`src/rtl/button_conditioner.sv`:
```
// Seven-button input stage: two-flop synchroniser, per-button debounce with
// press pulse, and a locked-out arbiter that emits one coded event per press.
module button_conditioner #(
  parameter int DEBOUNCE_CYCLES = 200_000,
  parameter int CNT_W           = 18
) (
  input  logic       clk,
  input  logic       reset,
  input  logic [6:0] btn_raw,
  output logic [6:0] btn_level,
  output logic [6:0] btn_pulse,
  output logic       press_valid,
  output logic [2:0] press_code
);

  localparam logic [CNT_W-1:0] CNT_LAST = CNT_W'(DEBOUNCE_CYCLES - 1);

  logic [6:0] s1;
  logic [6:0] s2;
  logic       lock;
  logic [2:0] first_code;

  always_ff @(posedge clk or posedge reset) begin
    if (reset) begin
      s1 <= '0;
      s2 <= '0;
    end else begin
      s1 <= btn_raw;
      s2 <= s1;
    end
  end

  generate
    for (genvar gi = 0; gi < 7; gi++) begin : g_debounce
      logic [CNT_W-1:0] cnt;
      logic             level;
      logic             pulse;

      // Any cycle where the synchronised input agrees with the level restarts the count.
      always_ff @(posedge clk or posedge reset) begin
        if (reset) begin
          cnt   <= '0;
          level <= 1'b0;
          pulse <= 1'b0;
        end else begin
          pulse <= 1'b0;
          if (s2[gi] == level) begin
            cnt <= '0;
          end else if (cnt == CNT_LAST) begin
            level <= s2[gi];
            pulse <= s2[gi];
            cnt   <= '0;
          end else begin
            cnt <= cnt + 1'b1;
          end
        end
      end

      assign btn_level[gi] = level;
      assign btn_pulse[gi] = pulse;
    end
  endgenerate

  // Lowest pulsing button wins when several debounce on the same cycle.
  always_comb begin
    first_code = 3'd0;
    for (int i = 6; i >= 0; i--) begin
      if (btn_pulse[i]) first_code = 3'(i + 1);
    end
  end

  always_ff @(posedge clk or posedge reset) begin
    if (reset) begin
      press_valid <= 1'b0;
      press_code  <= 3'd0;
      lock        <= 1'b0;
    end else begin
      press_valid <= 1'b0;
      if (!lock && (btn_pulse != 7'd0)) begin
        press_valid <= 1'b1;
        press_code  <= first_code;
        lock        <= 1'b1;
      end else if (lock && !press_valid && (btn_level == 7'd0)) begin
        lock <= 1'b0;
      end
    end
  end

endmodule
```
`config.mk`:
```
export PLATFORM = ihp-sg13g2
export DESIGN_NAME = button_conditioner
export DESIGN_NICKNAME = d
export VERILOG_FILES = /design/src/rtl/button_conditioner.sv
export SDC_FILE = /design/constraint.sdc
export NUM_CORES = 1
export LEC_CHECK = 0
export BUFFER_PORTS_ARGS = -buffer_cell sg13g2_buf_1
export CAP_MARGIN = 20
export CELL_PAD_IN_SITES_DETAIL_PLACEMENT = 1
export CELL_PAD_IN_SITES_GLOBAL_PLACEMENT = 1
export CORE_MARGIN = 20
export CORE_UTILIZATION = 25
export DETAILED_ROUTE_END_ITERATION = 8
export HOLD_SLACK_MARGIN = 0.05
export PLACE_DENSITY = 0.48
export SLEW_MARGIN = 20
export SYNTH_ARGS = -nofsm -noshare
export SYNTH_HDL_FRONTEND = slang
export SYNTH_SLANG_ARGS = --single-unit
```
`constraint.sdc`:
```
create_clock -name clk -period 7.1 [get_ports clk]
set_input_delay 1.065 -clock clk [delete_from_list [all_inputs] [get_ports clk]]
set_output_delay 1.065 -clock clk [all_outputs]
set_load 0.02 [all_outputs]
```
# [Word-level counts from Yosys, hierarchy flattened]
# Index checks and enable logic that the tools add are counted.
[totals] register_bits=159 in_bits=9
[op_classes] n_bitwise=7 mux=38 addsub=7 eq_ne=14 reduce_logical=15
[ops] operator="18-bit 2-to-1 mux" n=14
[ops] operator="18-bit by 1-bit adder with 18-bit output, second input constant" n=7
[ops] operator="18-bit equality test, second input constant" n=7
[ops] operator="3-bit 2-to-1 mux" n=7
[ops] operator="1-bit 2-to-1 mux" n=17
[ops] operator="2-bit AND reduction" n=7
[ops] operator="1-bit equality test" n=7
[ops] operator="7-bit zero test" n=1
[ops] operator="1-bit NOT" n=7
[ops] operator="7-bit nonzero test" n=1
[ops] operator="1-bit logical AND" n=3
[ops] operator="1-bit zero test" n=2
[ops] operator="2-bit nonzero test" n=1

# [Longest topological paths before layout]
# Gate-level depths: netlist (run 1).
[depth] word_depth=7 mapped_depth=7 mapped_depth_nobuf=4

# [Least setup slack after synthesis (run 1)]
# Ideal clock, no wire load.
[synth_timing] path_type="flip-flop to output port" start="reg g_debounce[1].level" end="out btn_level[1]" required_ps=6035 stages_incl_launch_ff=2 arrival_time_ps=322 path_slack_ps=5713 cell_sequence="dfrbpq_1 -> buf_1"
[synth_lines] element="start, declared" line_no="36" rtl="logic level;"
[synth_lines] element="start signal, assigned" line_no="50" rtl="level <= s2[gi];"
[synth_lines] element="end, declared" line_no="10" rtl="output logic [6:0] btn_level,"
# No word-level cell between the ends.

==> results.md, run 1 <==
Logic synthesis:
- Of the post-synthesis cell area, the dominant cell type holds 0.551.
- The gate count after technology mapping is 795.
- The sequential area share after synthesis is 0.551.
- The mean instance size in the synthesized netlist is 17.8 um2.
- When the netlist entered floorplanning its net count stood at 804.
- After synthesis the cells add up to 14100 um2.
- Among all cell types in the netlist, the one instantiated most often is dfrbpq_1.
- By area the synthesized netlist is led by dfrbpq_1 55%, xnor2_1 7.5%, nor2_1 6.5%.
- The leading area contributor after synthesis is dfrbpq_1.
- The count of synthesis-stage warnings from yosys is 1.
- Counting flops and latches in the post-synthesis netlist gives 159.
- The most used flip-flop cell after synthesis is dfrbpq_1.
- The unique cell type count in the Yosys netlist is 29.
- By count the netlist is led by 159 x dfrbpq_1, 127 x nor2_1, 73 x xnor2_1.

Global route:
- For this run the aggregate overflow at the end of global routing stands at 0.
- The maximum number of pins on one net before global-route repair is 17.
- The first-pass GRT wire length is 39000 um.
- The number of global-route vias before repair is 6032.
- The total global routing track utilization is 0.0423.
- The number of antenna violations at the first check in global routing is 0.

Min path:
- In this run the worst hold path is classified as reg -> reg.

Drt:
- The number of routed nets with antenna violations is 0.
- The highest layer touched by signal routing is Metal4.
- The total detailed-routing wirelength is 23900 um.
- Dividing the detail-routed wire length by the instance count gives 28.3 um.
- The iteration-0 DRC count of the detailed router is 152.
- The routed length on Metal4 is 84 um.
- The total number of vias is 5469.
- Summed over all nets, wire length on Metal3 after detailed routing comes to 10300 um.
- The detail-routed via count per cell is 6.46.
- The iteration count of the initial detailed-routing pass is 4.
- For this run, design rule violations remaining after detail routing come to 0.
- The routed length on Metal2 is 13600 um.

Floorplan:
- The tap cell count is 0.
- The effective utilization at floorplan is 0.254.
- The area of the die is 77200 um2.
- The area of the placeable core is 55700 um2.
- 27 I/O pins were placed.
- The height of the die is 278 um.
- The die boundary width is 278 um.
- The initialized floorplan defines 62 standard-cell rows.

Job:
- The number of maximum-capacitance constraint violations is 0.

Placed design:
- After legalization and detailed placement, the total HPWL measured 17200 um.
- Once placement completed, the tool counted placed cells totaling 796.
- The congestion estimate from routability-driven global placement came to 0.462.
- In this run the tool buffered the top-level ports with 26 buffer cells.

Clock tree:
- In this run the number of H-tree levels came out at 5.
- The post-CTS setup repair buffer count is 0.
- The clock-pin transition on the worst setup and hold timing paths is 0.03 ns.
- The deepest clock path buffer count is 3.
- The cell sitting at the root of the clock tree is a buf_8.
- After clock tree synthesis, the flow added hold-fix buffers numbering 0.
- The clock sink total is 159.
- The post-cts sizing count is 0.
- The TritonCTS clock tree is built.
- The number of buffers inserted during clock tree synthesis is 49.
- The insertion delay of the later-clocked pin in the worst-skew pair is 0.37 ns.

STA:
- The final count of pins violating max slew is 0.
- The shortest clock period the worst path allows after layout is 2.40 ns.
- The total negative slack is 0 ns.
- The fmax is 417 MHz.
- The clock arrives with 0.00724 ns of skew.
- The number of max-fanout violations in the final report is 1.
- The worst pin sits at a relative slew slack of 0.817.
- The number of endpoints with negative hold slack in the final report is 0.
- In the finished design, the share of the clock period the worst path needs comes to 0.338.
- Hold timing on the final database bottoms out at a slack of 0.188 ns.
- Setup repair after global routing left no endpoint under its margin.
- Setup violations remaining at the end of the flow were counted as 0.
- The transition time at the pin with the least slew margin is 0.460 ns.

Setup path:
- The critical path contains buffers and inverters numbering 8 combined.
- The start-to-end type of the worst setup path is in -> async.
- Walking the worst path, the cells encountered are buf_1 -> inv_1 -> buf_1 -> buf_1 -> buf_1 -> buf_1 -> buf_1 -> buf_1.
- The most numerous cell type found on the critical path is buf_1.
- For the worst setup path, the data required time is 7.28 ns.
- The kind of end point of the critical path is an async pin.
- The maximum fanout encountered on the critical timing path is 8.
- The data arrival time at the worst-slack endpoint is 2.58 ns.
- For this design, the slowest cell found on the critical path is buf_1.
- The kind of cell with the highest combined delay along the critical path is buffers and inverters.
- The largest stage delay on the critical path is 0.27 ns.
- The worst setup path is launched from an input pin.
- The register-to-register path setup slack is 5.61 ns.

Power and ir drop:
- The reported leakage power is 2520 nW.
- Power spread over the standard cell area amounts to 144 nW/um2.
- The worst supply voltage drop on vdd is 0.00167 V.

Status:
- The checks that failed: max-fanout violations.
- The flow ran to the end, but the final reports show violations.

Finish:
- The area growth from synthesis to layout is 10.2%.
- At the end of the flow, the number of nets in the layout was 856.
- The layout cell share with drive strength beyond 1 is 0.0591.
- The non-filler instance count after layout is 846.
- The antenna diode count is 0.
state kept, by name (all words and copies together), names as in the netlist:
| signal | flops |
|---|---|
| press_code | 3 |
| press_valid | 1 |
| s1 | 7 |
| g_debounce.level | 7 |
| g_debounce.pulse | 7 |
| s2 | 7 |
| g_debounce.cnt | 126 |
| lock | 1 |
per-stage QoR:
| stage | setup slack [ns] | area, um2 | total power (W) | utilization |
|---|---|---|---|---|
| final | 4.70 | 15600 | 0.00224 | 0.280 |
| after detailed placement | 4.27 | 14100 | 0.00128 | 0.253 |
| after global routing | 4.54 | 15600 | 0.00230 | 0.280 |
| after global placement | 4.29 | 14100 | 0.00128 | 0.253 |
| after floorplan | 3.12 | 14100 | 0.00127 | - |
| after CTS | 4.65 | 15600 | 0.00226 | 0.280 |
cells in the final DEF (no fill, tap or decap):
cell type / count
and2_1: 14
nor2b_1: 9
nor4_2: 1
mux2_1: 9
nand2b_1: 6
a21o_1: 3
or2_1: 5
xnor2_1: 73
and3_1: 3
nand2_1: 38
and4_1: 13
inv_1: 30
a221oi_1: 5
nor4_1: 39
or4_1: 6
or3_1: 10
nor2_1: 127
a21oi_1: 15
nand3_1: 30
nor3_1: 26
dfrbpq_1: 159
nand4_1: 44
nand3b_1: 6
o21ai_1: 24
buf_1: 70
buf_16: 16
buf_8: 33
xor2_1: 32
power by group:
part | internal (W) | switching [W]
clock | 0.000668 | 0.000299
combinational | 0.00000982 | 0.0000231
sequential | 0.00122 | 0.00000959
total | 0.00190 | 0.000332
layout make-up:
type,count,area [um2]
clock buffer,49,1500
sequential,159,7790
timing repair buffer,70,508
fill,3910,40100
multi-input combinational,538,5610
clock inverter,1,5.44
inverter,29,158
per-layer routing:
metal	vias up	track usage
Metal1	2934	-
Metal2	2523	0.106
Metal3	12	0.0674
Metal4	0	0
Metal5	-	0
cell families after synthesis:
kind of cell           after synthesis  share of synthesized area
multiplexers                         9                     0.0116
XOR/XNOR                           105                      0.108
AO/OA/AOI/OAI                       47                     0.0329
AND/OR/NAND/NOR                    377                      0.245
buffers and inverters               98                     0.0520
flip-flops                         159                      0.551
final timing paths:
path / start / endpoint / cells after the start
setup reg to reg: g_debounce[1].cnt[6]$_DFF_PP0_ / g_debounce[1].cnt[17]$_DFF_PP0_ / 4
min in group asynchronous: reset / g_debounce[5].cnt[4]$_DFF_PP0_ / 3
setup / recovery: reset / g_debounce[6].cnt[6]$_DFF_PP0_ / 8
max in group clk: g_debounce[6].level$_DFFE_PP0P_ / btn_level[6] / 1
hold / removal: s1[6]$_DFF_PP0_ / s2[6]$_DFF_PP0_ / 0
hold reg to reg: s1[6]$_DFF_PP0_ / s2[6]$_DFF_PP0_ / 0
No activity file was read; power rests on OpenSTA's default activity.
==> inputs of run 2 (changes only) <==
- ABC_AREA: default -> 1
- clock period: 7.1 -> 2.47 ns (I/O delays scaled with it)
==> run 2 against run 1 <==
Compared with the run above: the run still ends with max-fanout violations unresolved; sequential power increased to 2.9 times the previous value; highest routed layer unchanged; core utilization up 1.6 points; global-route usage is 0.085 points lower; design area shrank 6.3%; critical path depth increased by 7; worst setup slack got worse by 3.9 ns; clock skew increased by 0.0068 ns.
==> results.md, run 2 <==
Status:
- Result of the run: finished with violations (unchanged).
- Violations in the final reports: max-fanout violations (unchanged).

Floorplan:
- The die boundary width came to 266 um (was 278 um).
- The area of the die is 70600 um2 (was 77200 um2).
- The height of the die is 266 um (was 278 um).
- The area of the placeable core is 49400 um2 (was 55700 um2).
- The number of placement rows was 58 (was 62).
- The effective utilization at floorplan is 0.258 (was 0.254).
- The number of placed I/O pins is 27 (unchanged).
- The tap cell count came to 0 (unchanged).

Logic synthesis:
- The unique cell type count in the Yosys netlist is 23 (was 29).
- The gate count after technology mapping is 758 (was 795).
- The mean instance size in the synthesized netlist came to 16.8 um2 (was 17.8 um2).
- The count of synthesis-stage warnings from yosys is 1 (unchanged).
- The post-synthesis sequential element count is 159 (unchanged).
- Top post-synthesis cells by count: 159 x dfrbpq_1, 143 x nor2_1, 119 x nor3_1 (was 159 x dfrbpq_1, 127 x nor2_1, 73 x xnor2_1).
- The synthesized area is 12700 um2 (was 14100 um2).
- The sequential area share after synthesis is 0.612 (was 0.551).
- The total nets after synthesis is 767 (was 804).
- The leading area contributor after synthesis is dfrbpq_1 (unchanged).
- The dominant cell by count in the synthesized netlist is dfrbpq_1 (unchanged).
- The area share of the leading cell type in the synthesized netlist is 0.612 (was 0.551).
- Top area cells in the synthesized netlist: dfrbpq_1 61%, nor3_1 8.5%, nor2_1 8.2% (was dfrbpq_1 55%, xnor2_1 7.5%, nor2_1 6.5%).
- The most used flip-flop cell after synthesis is dfrbpq_1 (unchanged).

Min path:
- The kind of path behind the tightest hold check is in -> reg (was reg -> reg).
- The end point of the worst hold path is s1[4]$_DFF_PP0_ (was s2[6]$_DFF_PP0_).
- The worst hold path depth was 1 (was 0).
- The start point of the worst hold path was btn_raw[4] (was s1[6]$_DFF_PP0_).

Finish:
- The synthesis-to-finish area growth is 14.7% (was 10.2%).
- The final cell area excluding filler cells is 14600 um2 (was 15600 um2).
- The layout cell share with drive strength beyond 1 was 0.112 (was 0.0591).
- The most common cell after layout, fill and taps aside is dfrbpq_1 (unchanged).
- The antenna diode count is 0 (unchanged).
- The count of nets after finishing is 862 (was 856).
- The flip-flop count of the largest register after layout is 126 (unchanged).
- The share of the core filled with cells in the final layout is 0.296 (was 0.280).
- The register name with the most flops is g_debounce.cnt (unchanged).
- Most frequent cells in the layout: 159 x dfrbpq_1, 143 x nor2_1, 119 x nor3_1 (was 159 x dfrbpq_1, 127 x nor2_1, 73 x xnor2_1).

Job:
- The number of maximum-capacitance constraint violations is 0 (unchanged).

Setup path:
- The cell with the largest stage delay on the worst path is nand3_1 (was buf_1).
- The data arrival time at the worst-slack endpoint is 1.95 ns (was 2.58 ns).
- The depth of the worst register-to-register path is 15 (was 4).
- The kind of end point of the critical path is a flip-flop (was async pin).
- The largest stage delay on the critical path is 0.21 ns (was 0.27 ns).
- The register-to-register path setup slack is 0.78 ns (was 5.61 ns).
- Worst path cell trace: nand2_1 -> inv_1 -> nand2_2 -> nor2b_2 -> nand2_2 -> nor2b_2 -> nand2_2 -> nor2b_2 -> nand2_2 -> nor2_2 -> nand3_1 -> nor3_2 -> nand4_1 -> nand2_1 -> nor2_1 (was buf_1 -> inv_1 -> buf_1 -> buf_1 -> buf_1 -> buf_1 -> buf_1 -> buf_1).
- The startpoint type of the worst setup path is a flip-flop (was input pin).
- The category of cells accounting for the largest share of critical-path delay is simple AND/OR/NAND/NOR gates (was buffers and inverters).
- The count of buffer and inverter cells on the critical path is 1 (was 8).
- The critical path required time was 2.73 ns (was 7.28 ns).
- The critical register-to-register path startpoint is g_debounce[6].cnt[0]$_DFF_PP0_ (was g_debounce[1].cnt[6]$_DFF_PP0_).
- The maximum fanout encountered on the critical timing path is 6 (was 8).
- The endpoint of the most critical register-to-register path was g_debounce[6].cnt[17]$_DFF_PP0_ (was g_debounce[1].cnt[17]$_DFF_PP0_).
- The start-to-end type of the worst setup path is reg -> reg (was in -> async).
- The critical path's most frequent cell is nand2_2 (was buf_1).

Global route:
- The total global routing track utilization came to 0.0415 (was 0.0423).
- The number of global-route vias before repair is 5594 (was 6032).
- The first-pass GRT wire length is 34500 um (was 39000 um).
- The sum of overflow across all layers after global routing is 0 (unchanged).
- The maximum number of pins on one net before global-route repair is 17 (unchanged).
- The number of antenna violations at the first check in global routing is 0 (unchanged).

Drt:
- The detail-routed via count per cell is 5.81 (was 6.46).
- The final routed DRC violation total was 0 (unchanged).
- The routed length on Metal2 came to 11400 um (was 13600 um).
- The number of routed nets with antenna violations came to 0 (unchanged).
- The per-cell routed wire length was 24.4 um (was 28.3 um).
- The Metal3 wire length came to 9400 um (was 10300 um).
- The iteration-0 DRC count of the detailed router is 190 (was 152).
- The routed length on Metal4 came to 10 um (was 84 um).
- The total detailed-routing wirelength is 20800 um (was 23900 um).
- The total number of vias is 4946 (was 5469).
- The iteration count of the initial detailed-routing pass is 4 (unchanged).

Clock tree:
- The clock root buffer is buf_8 (unchanged).
- The maximum level of the CTS H-tree is 5 (unchanged).
- The clock-pin transition on the worst setup and hold timing paths is 0.03 ns (about the same).
- The insertion delay of the later-clocked pin in the worst-skew pair is 0.38 ns (was 0.37 ns).
- The number of buffers inserted during clock tree synthesis is 49 (unchanged).
- The TritonCTS clock tree is built (unchanged).
- The deepest clock path buffer count is 3 (unchanged).
- The clock sink total is 159 (unchanged).
- The post-CTS setup repair buffer count came to 0 (unchanged).

STA:
- The number of endpoints with negative hold slack in the final report is 0 (unchanged).
- The number of max-fanout violations in the final report is 1 (unchanged).
- RSZ-0062 raised after global routing: false (unchanged).
- The clock skew after layout is 0.0140 ns (was 0.00724 ns).
- The shortest clock period the worst path allows after layout is 1.69 ns.
- The final count of pins violating max slew is 0 (unchanged).
- The hold slack is 0.0866 ns (was 0.188 ns).
- The count of final setup violators is 0 (unchanged).
- The total negative slack was 0 ns (unchanged).
- Of the available clock period, the critical path in the final layout requires 0.686.
- The worst path setup slack after routing was 0.776 ns (was 4.70 ns).
- The worst slew margin relative to its limit came to 0.851 (was 0.817).
- The transition time at the pin with the least slew margin was 0.374 ns (was 0.460 ns).
- Based on the critical path, the design can be clocked at up to 590 MHz.

Power and ir drop:
- The worst supply voltage drop on vdd was 0.00371 V (was 0.00167 V).
- The power per cell area is 439 nW/um2 (was 144 nW/um2).
- The reported leakage power is 2180 nW (was 2520 nW).

Placed design:
- The post-placement worst setup slack is 0.743 ns (was 4.27 ns).
- The detailed placer's ending HPWL is 15400 um (was 17200 um).
- The number of port buffers is 26 (unchanged).
- The cell area after placement is 13000 um2 (was 14100 um2).
- The placer's final routability congestion estimate came to 0.464 (was 0.462).
==> run 2: kinds of logic after synthesis <==
group / share of synthesized area
buffers and inverters: 0.0593
multiplexers: 0.00143
XOR/XNOR: 0.00798
AND/OR/NAND/NOR: 0.299
flip-flops: 0.612
AO/OA/AOI/OAI: 0.0200
==> run 2: worst max path at each step <==
stage | slack, ns | depth (start not counted) | end | from
final | 0.78 | 15 | g_debounce[6].cnt[17]$_DFF_PP0_ | g_debounce[6].cnt[0]$_DFF_PP0_
after detailed placement | 0.74 | 9 | g_debounce[4].cnt[17]$_DFF_PP0_ | g_debounce[4].cnt[0]$_DFF_PP0_
after CTS | 0.74 | 15 | g_debounce[6].cnt[17]$_DFF_PP0_ | g_debounce[6].cnt[0]$_DFF_PP0_
after global placement | 0.75 | 15 | g_debounce[6].cnt[17]$_DFF_PP0_ | g_debounce[6].cnt[0]$_DFF_PP0_
after floorplan | 0.51 | 1 | g_debounce[0].cnt[0]$_DFF_PP0_ | reset
after global routing | 0.49 | 15 | g_debounce[6].cnt[17]$_DFF_PP0_ | g_debounce[6].cnt[0]$_DFF_PP0_
==> run 2: area by class of cell <==
cell class,instances,area [um2]
flip-flops and latches,159,7790
repair buffers,64,503
clock inverters,1,5.44
inverters,112,611
clock buffers,49,1500
fillers,3480,34800
multi-input cells,467,4180
==> run 2: through the flow <==
| stage | cells | power, W |
|---|---|---|
| global route | 852 | 0.00660 |
| finish | 852 | 0.00640 |
| detailed placement | 798 | 0.00365 |
| floorplan | 758 | 0.00362 |
| global placement | 798 | 0.00366 |
| CTS | 851 | 0.00647 |
==> run 2: per-layer routing <==
layer   vias up  share of wire  track usage
Metal1     2764              -            -
Metal2     2180           0.55       0.0994
Metal3        2           0.45       0.0694
Metal4        0        0.00048            0
Metal5        -              0            0
==> run 2: timing repair <==
| action | in CTS | in global routing |
|---|---|---|
| hold endpoints to repair | 3 | 1 |
| hold buffers | 3 | 1 |
| gates resized for setup | 0 | 0 |
==> run 2: power by group <==
part           total (W)  switching, W  internal (W)
registers        0.00353     0.0000118       0.00351
clock network    0.00278      0.000855       0.00192
logic          0.0000985     0.0000697     0.0000288
total            0.00640      0.000937       0.00546
==> inputs of run 3 (changes only) <==
- PLACE_DENSITY: 0.48 -> 0.5
- clock period: 2.47 -> 1.5 ns (I/O delays scaled with it)
==> run 3 against run 2 <==
Compared with the run above: the run ends with max-fanout violations, negative setup slack unresolved; critical path type unchanged; total power increased by 65%; sequential cell count unchanged; register-to-register slack got worse by 0.79 ns; design area increased by 8.3%; sequential share of layout area decreased by 4.0 points; routed wire length increased by 8.7%; core utilization increased by 2.5 points; worst setup slack got worse by 0.79 ns; cell count increased by 14%; worst hold slack improved by 0.10 ns; sequential power increased by 65%.
==> results.md, run 3 (same netlist as run 2, synthesis figures left out) <==
Finish:
- The flip-flop count of the largest register after layout is 126 (unchanged).
- The layout cell share with drive strength beyond 1 is 0.186 (was 0.112).
- The share of the core filled with cells in the final layout is 0.320 (was 0.296).
- The final cell area excluding filler cells came to 15800 um2 (was 14600 um2).
- The count of nets after finishing was 982 (was 862).
- The synthesis-to-finish area growth is 24.2% (was 14.7%).
- The fill cell total of the finished layout came to 3506 (was 3480).
- The antenna diode count was 0 (unchanged).
- The most common cell after layout, fill and taps aside is buf_1 (was dfrbpq_1).
- The register name with the most flops is g_debounce.cnt (unchanged).
- Most frequent cells in the layout: 156 x buf_1, 147 x dfrbpq_1, 130 x nor2_1 (was 159 x dfrbpq_1, 143 x nor2_1, 119 x nor3_1).

Setup path:
- The startpoint type of the worst setup path was a flip-flop (unchanged).
- The kind of end point of the critical path is a flip-flop (unchanged).
- The data arrival time at the worst-slack endpoint is 1.75 ns (was 1.95 ns).
- The start-to-end type of the worst setup path was reg -> reg (unchanged).
- The maximum fanout encountered on the critical timing path was 2 (was 6).
- The critical path required time is 1.74 ns (was 2.73 ns).

STA:
- The final clock period utilization by the worst path is 1.01 (was 0.686).
- The transition time at the pin with the least slew margin came to 0.248 ns (was 0.374 ns).
- The number of endpoints with negative hold slack in the final report is 0 (unchanged).
- RSZ-0062 raised after global routing: true (was false).
- The number of max-fanout violations in the final report came to 1 (unchanged).
- The fmax was 662 MHz (was 590 MHz).
- The shortest clock period the worst path allows after layout was 1.51 ns (was 1.69 ns).
- The final count of pins violating max slew was 0 (unchanged).
- The total negative slack came to -0.0191 ns (was 0 ns).
- The count of final setup violators is 3 (was 0).
- The worst slew margin relative to its limit was 0.901 (was 0.851).
- The worst path setup slack after routing is -0.0111 ns (was 0.776 ns).
- The clock skew after layout is 0.00641 ns (was 0.0140 ns).

Global route:
- The sum of overflow across all layers after global routing is 0 (unchanged).
- The total global routing track utilization is 0.0421 (was 0.0415).
- The first-pass GRT wire length is 35200 um (was 34500 um).
- The number of global-route vias before repair was 5770 (was 5594).
- The maximum number of pins on one net before global-route repair is 17 (unchanged).
- The number of antenna violations at the first check in global routing is 0 (unchanged).

Drt:
- The total number of vias is 5467 (was 4946).
- The detail-routed via count per cell is 5.62 (was 5.81).
- The total detailed-routing wirelength came to 22600 um (was 20800 um).
- The iteration-0 DRC count of the detailed router is 133 (was 190).
- The final routed DRC violation total came to 0 (unchanged).
- The number of routed nets with antenna violations is 0 (unchanged).
- The per-cell routed wire length is 23.3 um (was 24.4 um).
- The iteration count of the initial detailed-routing pass was 4 (unchanged).

Clock tree:
- The insertion delay of the later-clocked pin in the worst-skew pair is 0.37 ns (was 0.38 ns).
- The deepest clock path buffer count was 3 (unchanged).
- The clock-pin transition on the worst setup and hold timing paths is 0.03 ns (about the same).
- The number of buffers inserted during clock tree synthesis is 49 (unchanged).
- The clock root buffer is buf_8 (unchanged).
- The clock sink total came to 159 (unchanged).
- The maximum level of the CTS H-tree is 5 (unchanged).
- The TritonCTS clock tree is built (unchanged).

Power and ir drop:
- The overall power of the completed layout came to 0.0106 W (was 0.00640 W).
- The power per cell area is 670 nW/um2 (was 439 nW/um2).
- The worst supply voltage drop on vdd is 0.00797 V (was 0.00371 V).
- The reported leakage power is 2100 nW (was 2180 nW).

Floorplan:
- The area of the placeable core is 49400 um2 (unchanged).
- The number of placed I/O pins is 27 (unchanged).
- The number of placement rows is 58 (unchanged).
- The die boundary width is 266 um (unchanged).
- The tap cell count is 0 (unchanged).
- The area of the die is 70600 um2 (unchanged).
- The height of the die is 266 um (unchanged).
- The effective utilization at floorplan is 0.258 (unchanged).

Placed design:
- The post-placement worst setup slack is -0.0683 ns (was 0.743 ns).
- The cell area after placement is 13300 um2 (was 13000 um2).
- The detailed placer's ending HPWL is 15700 um (was 15400 um).
- The placer's final routability congestion estimate is 0.461 (was 0.464).
- The number of port buffers came to 26 (unchanged).

Status:
- Violations in the final reports: max-fanout violations, negative setup slack (was max-fanout violations).
- Result of the run: finished with violations (unchanged).

Min path:
- The kind of path behind the tightest hold check was reg -> reg (was in -> reg).

Job:
- The number of maximum-capacitance constraint violations is 0 (unchanged).
run 3: power breakdown:
group / total (W) / switching, W / internal (W)
Sequential: 0.00582 / 0.0000200 / 0.00580
Combinational: 0.000189 / 0.000125 / 0.0000642
Clock: 0.00458 / 0.00142 / 0.00316
run 3: final timing paths:
kind                                                 from                        endpoint  slack (ns)  cells past startpoint
min reg2reg                               s1[0]$_DFF_PP0_                 s2[0]$_DFF_PP0_        0.19                      0
max reg2reg                g_debounce[5].cnt[0]$_DFF_PP0_  g_debounce[5].cnt[2]$_DFF_PP0_       -0.01                     18
max                        g_debounce[5].cnt[0]$_DFF_PP0_  g_debounce[5].cnt[2]$_DFF_PP0_       -0.01                     18
max in group asynchronous                           reset                 s2[6]$_DFF_PP0_        0.86                      4
min                                       s1[0]$_DFF_PP0_                 s2[0]$_DFF_PP0_        0.19                      0
min in group asynchronous                           reset                lock$_DFFE_PP0P_        0.22                      3
run 3: routing by layer:
metal	vias to the layer above	GRT usage	wire length (um)
Metal5	-	0	0
Metal4	0	0	39
Metal1	3016	-	-
Metal2	2437	0.102	12800
Metal3	14	0.0695	9750
run 3: stage by stage:
step / hold slack, ns / cells
2_1_floorplan: 0.184 / 758
3_3_place_gp: 0.185 / 841
3_5_place_dp: 0.185 / 841
4_1_cts: 0.192 / 907
5_1_grt: 0.197 / 972
6_report: 0.190 / 972
run 3: area by class of cell:
cell class | instances | area [um2] | share of cell area
flip-flops and latches | 159 | 7810 | 0.494
inverters | 112 | 626 | 0.0396
repair buffers | 184 | 1440 | 0.0909
clock inverters | 1 | 5.44 | 0.000344
clock buffers | 49 | 1500 | 0.0951
multi-input cells | 467 | 4430 | 0.280
run 3: worst max-delay path, cell delays in order, from the launching register on:
cell and delay [ns]:
dfrbpq_2 0.19, nand2_2 0.06, buf_1 0.08, buf_1 0.07
buf_1 0.07, buf_1 0.07, buf_1 0.07, buf_1 0.07
buf_1 0.06, buf_1 0.06, buf_1 0.06, buf_1 0.07
buf_1 0.06, buf_1 0.07, buf_1 0.07, buf_1 0.08
inv_2 0.03, nor2_1 0.04, nor3_2 0.09
run 3: repair_timing:
item	CTS	global route
pin swaps	3	48
endpoints found under the setup margin	3	36
hold endpoints to repair	7	0
resized for setup	2	79
hold buffers	7	0
setup buffers	9	66
